<file path="config.mk">
export PLATFORM = ihp-sg13g2
export DESIGN_NAME = add_tc_pipe
export DESIGN_NICKNAME = d
export VERILOG_FILES = /design/src/rtl/add_tc_pipe.sv
export SDC_FILE = /design/constraint.sdc
export NUM_CORES = 1
export LEC_CHECK = 0
export BUFFER_PORTS_ARGS = -buffer_cell sg13g2_buf_1
export CORE_MARGIN = 35
export CORE_UTILIZATION = 55
export DETAILED_ROUTE_END_ITERATION = 10
export PLACE_DENSITY = 0.76
export SLEW_MARGIN = 20
export SYNTH_ARGS = -nofsm -noshare
export SYNTH_HDL_FRONTEND = slang
export SYNTH_SLANG_ARGS = --single-unit
</file>
<file path="constraint.sdc">
create_clock -name clk -period 1.8 [get_ports clk]
set_input_delay 0.18 -clock clk [delete_from_list [all_inputs] [get_ports clk]]
set_output_delay 0.18 -clock clk [all_outputs]
set_load 0.03 [all_outputs]
</file>
<file path="src/rtl/add_tc_pipe.sv">
// Multi-lane two-stage pipelined two's-complement add/sub/accumulate/load unit
// with optional saturation, per-lane overflow flags and valid/ready flow control.
module add_tc_pipe #(
    parameter int W     = 8,
    parameter int LANES = 4,
    parameter int SAT   = 1
) (
    input  logic                 clk,
    input  logic                 rst_n,
    input  logic                 in_valid,
    output logic                 in_ready,
    input  logic [1:0]           mode,
    input  logic [LANES*W-1:0]   in_a,
    input  logic [LANES*W-1:0]   in_b,
    output logic                 out_valid,
    input  logic                 out_ready,
    output logic [LANES*W-1:0]   out_sum,
    output logic [LANES-1:0]     out_ovf
);

    localparam logic [W-1:0] MAXV = {1'b0, {(W-1){1'b1}}};
    localparam logic [W-1:0] MINV = {1'b1, {(W-1){1'b0}}};

    logic                 s1_valid;
    logic [1:0]           s1_mode;
    logic [LANES*W-1:0]   s1_a;
    logic [LANES*W-1:0]   s1_b;
    logic [W-1:0]         acc [LANES];
    logic                 adv2;
    logic [LANES*W-1:0]   nxt_sum;
    logic [LANES-1:0]     nxt_ovf;

    // Raw result in W+1 bits; wide enough for every mode including -(-2^(W-1)).
    function automatic logic [W:0] lane_res(input logic [1:0] m,
                                            input logic [W-1:0] a,
                                            input logic [W-1:0] b,
                                            input logic [W-1:0] c);
        logic [W:0] ea;
        logic [W:0] eb;
        logic [W:0] ec;
        logic [W:0] r;
        ea = {a[W-1], a};
        eb = {b[W-1], b};
        ec = {c[W-1], c};
        case (m)
            2'b00:   r = ea + eb;
            2'b01:   r = ea - eb;
            2'b10:   r = ec + ea;
            default: r = ea;
        endcase
        return r;
    endfunction

    assign adv2     = s1_valid & (~out_valid | out_ready);
    assign in_ready = ~s1_valid | adv2;

    for (genvar g = 0; g < LANES; g++) begin : g_lane
        logic [W:0] r;
        logic       ovf;
        assign r          = lane_res(s1_mode, s1_a[g*W +: W], s1_b[g*W +: W], acc[g]);
        assign ovf        = r[W] ^ r[W-1];
        assign nxt_ovf[g] = ovf;
        assign nxt_sum[g*W +: W] = (ovf && (SAT != 0)) ? (r[W] ? MINV : MAXV) : r[W-1:0];
    end

    always_ff @(posedge clk or negedge rst_n) begin
        if (!rst_n) begin
            s1_valid  <= 1'b0;
            s1_mode   <= 2'b00;
            s1_a      <= '0;
            s1_b      <= '0;
            out_valid <= 1'b0;
            out_sum   <= '0;
            out_ovf   <= '0;
            for (int i = 0; i < LANES; i++) begin
                acc[i] <= '0;
            end
        end else begin
            if (in_ready) begin
                s1_valid <= in_valid;
                if (in_valid) begin
                    s1_mode <= mode;
                    s1_a    <= in_a;
                    s1_b    <= in_b;
                end
            end
            if (adv2) begin
                out_valid <= 1'b1;
                out_sum   <= nxt_sum;
                out_ovf   <= nxt_ovf;
                // Modes 10 and 11 both write back the stage-2 result (load's result is a).
                if (s1_mode[1]) begin
                    for (int i = 0; i < LANES; i++) begin
                        acc[i] <= nxt_sum[i*W +: W];
                    end
                end
            end else if (out_ready) begin
                out_valid <= 1'b0;
            end
        end
    end

endmodule

</file>
==> metrics.csv, run 1 <==
metric;value;unit
nWellTaps;0;
drc_errors;0;
drt_iter0_drc;894;
rr_worst_depth;16;
p_per_area;649;nW/µm²
overflow;0;
crit_path_max_incr_delay;220;ps
path_clk_slew;30;ps
place.gp.congestion;0.508;
finalNonFillerCells;1689;
grt_max_degree;17;
final_nets;1752;
drt_first_pass_iters;5;
tightest_slew;640;ps
clk_latency;380;ps
drv_fanout;1;
synthDistinctLibCells;38;
num_vias;10751;
leakagePower;643;nW
final_common_cell;buf_1;
grt.total_usage;9.75;%
peakVddDrop;18000;µV
start_kind;register;
io_pins;108;
netlist_area;17200;µm²
clock_path_buffers;3;
end_kind;register;
portBuffers;107;
ys_ff_latch;136;
hold_path_depth;2;
dp_slack;-284;ps
cp-startpoint;s1_mode[1];
place_inst;1500;
cp_slowest_cell;dfrbpq_2;
cts_inserted_buffers;49;
cp_max_fo;4;
place_area;20000;µm²
post_drt_wl_per_cell;28.0;µm
hold_class;in -> reg;
yosysSeqAreaShare;38.7;%
drt_wl_total;47.3;mm
start_util;56.0;%
syn_inst;1122;
synth.avg_cell_area;15.3;µm²
period_needed;2170;ps
ant_nets;0;
rsz0062_at_grt;yes;
report.final.slew_viol_count;0;
synthToLayoutAreaGrowth;38.5;%
violations;fanout limit, setup timing;
fmax;0.461;GHz
final_cell_mix;buf_1 (450), dfrbpq_1 (130), mux2_1 (115);
cap_violations;0;
core-area;30700;µm²
htreeDepth;5;
rows;46;
required;2040;ps
synthesis.nets;1192;
path_cells;nor2b_2 -> buf_8 -> buf_1 -> buf_8 -> mux2_1 -> o21ai_1 -> nor4_2 -> a21oi_2 -> buf_1 -> buf_2 -> nor2_2 -> xnor2_1 -> a22oi_1 -> buf_2 -> nor3_1 -> a221oi_1;
routed_via_density;6.37;
cts_sinks;136;
crit_path_end;out_sum[29];
grt_pass1_wl;70.5;mm
layout-drive-gt1-share;14.8;%
final_area;23800;µm²
hpwlAfterDp;33.9;mm
period_share;120;%
cts_root_buffer;buf_8;
status;complete, but fails checks;
fin_ws;-367;ps
r2r-start;s1_mode[1];
worstReg2RegEnd;out_sum[29];
hold_viol;0;
rrSetupSlack;-370;ps
slew_headroom;74.5;%
fp.dieH;247;µm
p_total;15.5;mW
setup_viol;68;
antenna_found_initial;0;
die-area;60900;µm²
finClkSkew;12.2;ps
num_antenna_cells;0;
criticalPathCategory;reg -> reg;
cp.arrival;2400;ps
synth_warnings;1;
first_global_vias;10279;
tns;-16160;ps
cts_tree;done;
dieWidth;247;µm
cell usage after synthesis (all sizes together):
master | number | area (µm²)
a221oi | 16 | 232
nor2 | 71 | 515
dfrbpq | 136 | 6660
nand4 | 12 | 131
inv | 52 | 290
nor3 | 55 | 535
nand2 | 93 | 679
buf | 98 | 992
xor2 | 13 | 189
nand2b | 25 | 227
or2 | 6 | 54.4
nor4 | 31 | 425
o21ai | 101 | 916
and3 | 17 | 216
a21o | 27 | 343
nand3 | 33 | 299
nor2b | 13 | 125
and4 | 10 | 145
and2 | 41 | 372
xnor2 | 26 | 377
a22oi | 25 | 271
mux2 | 115 | 2090
or4 | 15 | 218
a21oi | 73 | 668
nand3b | 8 | 102
or3 | 10 | 127
report_power, final:
group / total (mW) / internal [mW] / switching [mW]
Clock: 3.80 / 2.65 / 1.15
Sequential: 5.80 / 5.30 / 0.502
Combinational: 5.87 / 2.66 / 3.21
metrics by stage:
step | hold slack (ps) | util (%)
finish | 25.3 | 77.6
global route | 4.87 | 77.6
CTS | 3.28 | 75.3
detailed placement | 274 | 65.3
global placement | 273 | 65.3
floorplan | 261 | -
routing by layer:
layer | vias up | wire length [µm] | GRT usage, %
Metal1 | 5206 | - | -
Metal2 | 4857 | 23400 | 24.9
Metal4 | 6 | 4610 | 0.640
Metal5 | - | 12 | 0
Metal3 | 682 | 19300 | 14.6
flip-flops by register name, summed over array words and instances, names as in the netlist:
register,flops
s1_mode,2
acc,32
out_sum,32
out_ovf,4
out_valid,1
s1_b,32
s1_a,32
s1_valid,1
logic make-up (layout without fill, tap and decap cells):
family	after synthesis	count (layout)	synth area share [%]
xor gates and xnor gates	39	39	3.29
DFF	136	136	38.7
buffers and inverters	150	717	7.46
AOI/OAI and AO/OA	242	242	14.1
muxes	115	115	12.1
and+or+nand+nor	440	440	24.2
worst min-delay path by stage:
stage                      from     endpoint  slack [ps]
finish                 in_b[12]     s1_b[12]          30
global route           in_b[12]     s1_b[12]           5
CTS                    in_b[12]     s1_b[12]           3
detailed placement  out_sum[27]  out_sum[27]         270
global placement     out_sum[4]   out_sum[4]         270
floorplan               acc[30]      acc[30]         260
layout make-up:
class,count,area [µm²]
fillers,1236,6890
inverters,52,298
flip-flops and latches,136,6670
clock inverters,8,43.5
clock buffers,50,1510
repair buffers,607,5560
multi-input cells,836,9740
repair_timing:
action / in CTS / in global routing
hold buffers: 64 / 0
hold endpoints to repair: 64 / 0
setup endpoints to repair: 68 / 68
pin swaps: 58 / 90
resized for setup: 54 / 78
setup buffers: 29 / 44
worst max-delay path, delay by kind of cell, from the launching register on:
family	cells	cell delay, ps
AO/OA/AOI/OAI	4	410
XOR/XNOR	1	130
buffers and inverters	6	590
flip-flops	1	220
multiplexers	1	130
AND/OR/NAND/NOR	4	550
Note: power is estimated with default switching activity, not from simulation.
==> run 2, diff against run 1 <==
--- a/config.mk
+++ b/config.mk
@@ -9,6 +9,7 @@
 export CORE_MARGIN = 35
 export CORE_UTILIZATION = 55
 export DETAILED_ROUTE_END_ITERATION = 10
+export MAX_ROUTING_LAYER = Metal4
 export PLACE_DENSITY = 0.76
 export SLEW_MARGIN = 20
 export SYNTH_ARGS = -nofsm -noshare
==> run 2 against run 1 <==
The flow still finishes with violations (fanout limit, setup timing). Core utilization down 0.43 points. Sequential cell count did not move. Count of clock-buffer cells in the layout stayed put. Via count decreased by 0.68%. Worst hold slack worse by 1.6 ps. Worst setup slack gained 55 ps. Largest cell class unchanged. Largest power group is now sequential cells.
==> metrics.csv, run 2 (synthesized netlist as in run 1, its figures left out) <==
metric;value;unit
dp_slack;-284;ps
num-fill-cells;1240;
core-area;30700;µm²
path_clk_slew;30;ps
crit_path_max_incr_delay;220;ps
dieWidth;247;µm
layout-drive-gt1-share;14.0;%
tightest_slew;595;ps
num_antenna_cells;0;
drt_first_pass_iters;4;
cts_root_buffer;buf_8;
place.gp.congestion;0.628;
drt_iter0_drc;758;
violations;fanout limit, setup timing;
criticalPathCategory;reg -> reg;
io_pins;108;
rsz0062_at_grt;yes;
cp.arrival;2340;ps
finalNonFillerCells;1683;
fin_ws;-312;ps
portBuffers;107;
clk_latency;380;ps
ant_nets;0;
routed_via_density;6.34;
cp_slowest_cell;dfrbpq_2;
fmax;0.473;GHz
hold_class;in -> reg;
final_common_cell;buf_1;
synthToLayoutAreaGrowth;37.8;%
leakagePower;649;nW
nWellTaps;0;
grt_max_degree;17;
period_share;117;%
first_global_vias;10365;
finClkSkew;11.6;ps
drc_errors;0;
die-area;60900;µm²
cts_sinks;136;
end_kind;register;
critical-path-top-delay-family;compound AO/OA/AOI/OAI gates;
fp.dieH;247;µm
use_metal2;24.9;%
status;complete, but fails checks;
start_kind;register;
hpwlAfterDp;33.9;mm
slew_headroom;76.3;%
post_drt_wl_per_cell;28.0;µm
rows;46;
drv_fanout;1;
grt.total_usage;13.5;%
use_metal3;14.6;%
path_cells;nor2b_2 -> buf_2 -> mux2_2 -> o21ai_1 -> a221oi_1 -> buf_2 -> o21ai_1 -> buf_2 -> nand4_1 -> buf_1 -> a21o_1 -> a221oi_1 -> o21ai_1 -> a22oi_1;
final_cell_mix;buf_1 (442), dfrbpq_1 (131), mux2_1 (114);
final_nets;1746;
crit_buf_inv;4;
place_inst;1500;
cts_inserted_buffers;49;
hold_viol;0;
grt_busiest_layer;Metal2;
clock_path_buffers;3;
cp_max_fo;4;
num_vias;10678;
timing.hold.ws;23.7;ps
peakVddDrop;16900;µV
grt_pass1_wl;70.7;mm
p_per_area;648;nW/µm²
required;2030;ps
grt_util_metal4;0.668;%
cts_tree;done;
period_needed;2110;ps
start_util;56.0;%
cap_violations;0;
overflow;0;
antenna_found_initial;0;
report.final.slew_viol_count;0;
setup_viol;68;
drt_wl_total;47.1;mm
htreeDepth;5;
run 2: power by group:
| group | internal [mW] | total (mW) | switching (mW) |
|---|---|---|---|
| clock | 2.65 | 3.80 | 1.15 |
| combinational | 2.61 | 5.76 | 3.15 |
| sequential | 5.30 | 5.80 | 0.498 |
| total | 10.6 | 15.4 | 4.80 |
run 2: layer usage:
layer	vias to the layer above	part of all wire (%)	routed length (µm)
Metal5	-	0	0
Metal4	0	8.6	4040
Metal3	613	41	19200
Metal2	4882	51	23800
Metal1	5183	-	-
run 2: path summary, 6_finish.rpt:
kind	startpoint	end	slack, ps	depth (start not counted)
max	s1_mode[1]	acc[22]	-310	14
min	in_b[12]	s1_b[12]	20	2
max reg2reg	s1_mode[1]	acc[22]	-310	14
min reg2reg	out_sum[6]	out_sum[6]	280	2
max in group asynchronous	rst_n	s1_b[7]	1160	4
min in group asynchronous	rst_n	s1_valid	110	1
run 2: what timing repair did:
action | 4_1_cts | 5_1_grt
gates resized for setup | 54 | 61
hold buffers | 64 | 0
setup buffers | 29 | 38
endpoints found under the hold margin | 64 | 0
setup endpoints to repair | 68 | 68
pin swaps | 58 | 75
run 2: final cells by class:
cell class	instances	area (µm²)	share of cell area (%)
timing repair buffer	601	5520	23.3
clock inverter	8	43.5	0.184
clock buffer	50	1510	6.38
inverter	52	301	1.27
sequential	136	6670	28.2
multi-input combinational	836	9650	40.7
run 2: metrics by stage:
| step | total power, mW | cell area (µm²) | util (%) | setup TNS, ps |
|---|---|---|---|---|
| finish | 15.4 | 23700 | 77.1 | -14720 |
| global route | 16.1 | 23700 | 77.1 | -21650 |
| CTS | 14.9 | 23100 | 75.3 | -8280 |
| detailed placement | 10.8 | 20000 | 65.3 | -12150 |
| global placement | 10.6 | 20000 | 65.3 | -7150 |
| floorplan | 9.06 | 17300 | - | -1010 |
==> run 3, diff against run 2 <==
--- a/config.mk
+++ b/config.mk
@@ -6,7 +6,6 @@
 export NUM_CORES = 1
 export LEC_CHECK = 0
 export BUFFER_PORTS_ARGS = -buffer_cell sg13g2_buf_1
-export CORE_MARGIN = 35
 export CORE_UTILIZATION = 55
 export DETAILED_ROUTE_END_ITERATION = 10
 export MAX_ROUTING_LAYER = Metal4
==> run 3 against run 2 <==
Total power grew 0.12%. Register-to-register slack better by 20 ps. Final cell count grew 0.12%. Count of clock-buffer cells in the layout stayed put. The flow still finishes with violations (fanout limit, setup timing). Core utilization up 0.52 points. Highest routed layer unchanged.
==> metrics.csv, run 3 (synthesized netlist as in run 1, its figures left out) <==
metric;value;unit
rr_worst_depth;13;
post_drt_wl_per_cell;26.7;µm
drt_first_pass_iters;4;
required;2030;ps
place_inst;1501;
tns;-12890;ps
cts_tree;done;
seqCellArea;6680;µm²
status;complete, but fails checks;
nWellTaps;0;
cts_root_buffer;buf_8;
die-area;44900;µm²
crit_path_end;out_sum[14];
layout-drive-gt1-share;14.3;%
cp_max_fo;4;
clk_latency;370;ps
drt_wl_total;45.0;mm
final_common_cell;buf_1;
synthToLayoutAreaGrowth;38.3;%
start_util;56.1;%
fmax;0.477;GHz
antenna_found_initial;0;
cts_inserted_buffers;49;
place.gp.congestion;0.635;
drc_errors;0;
violations;fanout limit, setup timing;
hold_viol;0;
final_nets;1748;
num_antenna_cells;0;
fp.dieH;212;µm
grt_pass1_wl;68.7;mm
path_cells;nor2b_2 -> buf_8 -> mux2_2 -> o21ai_1 -> a221oi_1 -> buf_2 -> o21ai_1 -> buf_1 -> nand4_1 -> a21o_1 -> a221oi_1 -> o21ai_1 -> a22oi_1;
report.final.slew_viol_count;0;
p_per_area;646;nW/µm²
criticalPathCategory;reg -> reg;
hold_class;in -> reg;
finalNonFillerCells;1685;
rows;46;
cp_slowest_cell;dfrbpq_2;
num-fill-cells;1250;
period_needed;2100;ps
fin_ws;-296;ps
slew_headroom;86.7;%
r2r-start;s1_mode[1];
num_vias;10627;
end_kind;register;
dieWidth;212;µm
tightest_slew;334;ps
htreeDepth;5;
drv_fanout;1;
hpwlAfterDp;31.3;mm
worstReg2RegEnd;out_sum[14];
cp.arrival;2330;ps
fin_util;77.7;%
overflow;0;
routed_via_density;6.31;
crit_path_max_incr_delay;200;ps
start_kind;register;
rsz0062_at_grt;yes;
core-area;30600;µm²
leakagePower;637;nW
grt_max_degree;17;
cp-startpoint;s1_mode[1];
setup_viol;68;
portBuffers;107;
finClkSkew;10.4;ps
period_share;116;%
peakVddDrop;12800;µV
cts_sinks;136;
ant_nets;0;
final_cell_mix;buf_1 (453), dfrbpq_1 (129), mux2_1 (114);
path_clk_slew;30;ps
first_global_vias;10215;
drt_iter0_drc;865;
cap_violations;0;
io_pins;108;
clock_path_buffers;3;
rrSetupSlack;-300;ps
dp_slack;-283;ps
multi_input_area;9700;µm²
path_common_cell;o21ai_1;
grt.total_usage;18.0;%
-- run 3: cell type report --
type                            instances  share of cell area, %
Clock inverter                          8                  0.183
Clock buffer                           50                   6.35
Multi-Input combinational cell        836                   40.8
Timing Repair Buffer                  603                   23.4
Inverter                               52                   1.22
Sequential cell                       136                   28.1
-- run 3: what timing repair did --
item                                    in CTS  in global routing
hold endpoints to repair                    41                 18
gates resized for setup                     90                 27
hold buffers                                41                 18
setup buffers                               53                 19
pin swaps                                   71                 44
endpoints found under the setup margin      68                 68
-- run 3: how the worst min path moves through the flow --
stage,end,from,slack [ps],cells past startpoint
2_1_floorplan,acc[30],acc[30],260,2
3_3_place_gp,out_sum[6],out_sum[6],270,2
3_5_place_dp,out_sum[25],out_sum[25],280,2
4_1_cts,s1_b[25],in_b[25],2,2
5_1_grt,s1_b[21],in_b[21],-8,2
6_report,s1_b[19],in_b[19],10,2
-- run 3: power breakdown --
| part | switching [mW] | internal, mW | total (mW) |
|---|---|---|---|
| logic | 3.09 | 2.66 | 5.74 |
| registers | 0.515 | 5.30 | 5.82 |
| clock network | 1.16 | 2.65 | 3.82 |
-- run 3: worst max-delay path: cells and delay by family (launching register included) --
family	cells	cell delay, ps
AOI/OAI and AO/OA	7	910
buffers and inverters	3	330
DFF	1	200
muxes	1	190
and+or+nand+nor	2	310
-- run 3: routing by layer --
metal / up-vias / global-route usage [%] / wire (µm)
Metal1: 5190 / - / -
Metal5: - / - / 0
Metal4: 0 / 0.592 / 3560
Metal3: 548 / 19.0 / 18400
Metal2: 4889 / 34.2 / 23100
-- run 3: stage by stage --
| stage | hold WS (ps) | total power, mW | cell area (µm²) |
|---|---|---|---|
| 2_1_floorplan | 261 | 9.06 | 17300 |
| 3_3_place_gp | 273 | 10.6 | 20000 |
| 3_5_place_dp | 275 | 10.7 | 20000 |
| 4_1_cts | 1.87 | 15.0 | 23200 |
| 5_1_grt | -8.26 | 16.1 | 23800 |
| 6_report | 13.2 | 15.4 | 23800 |
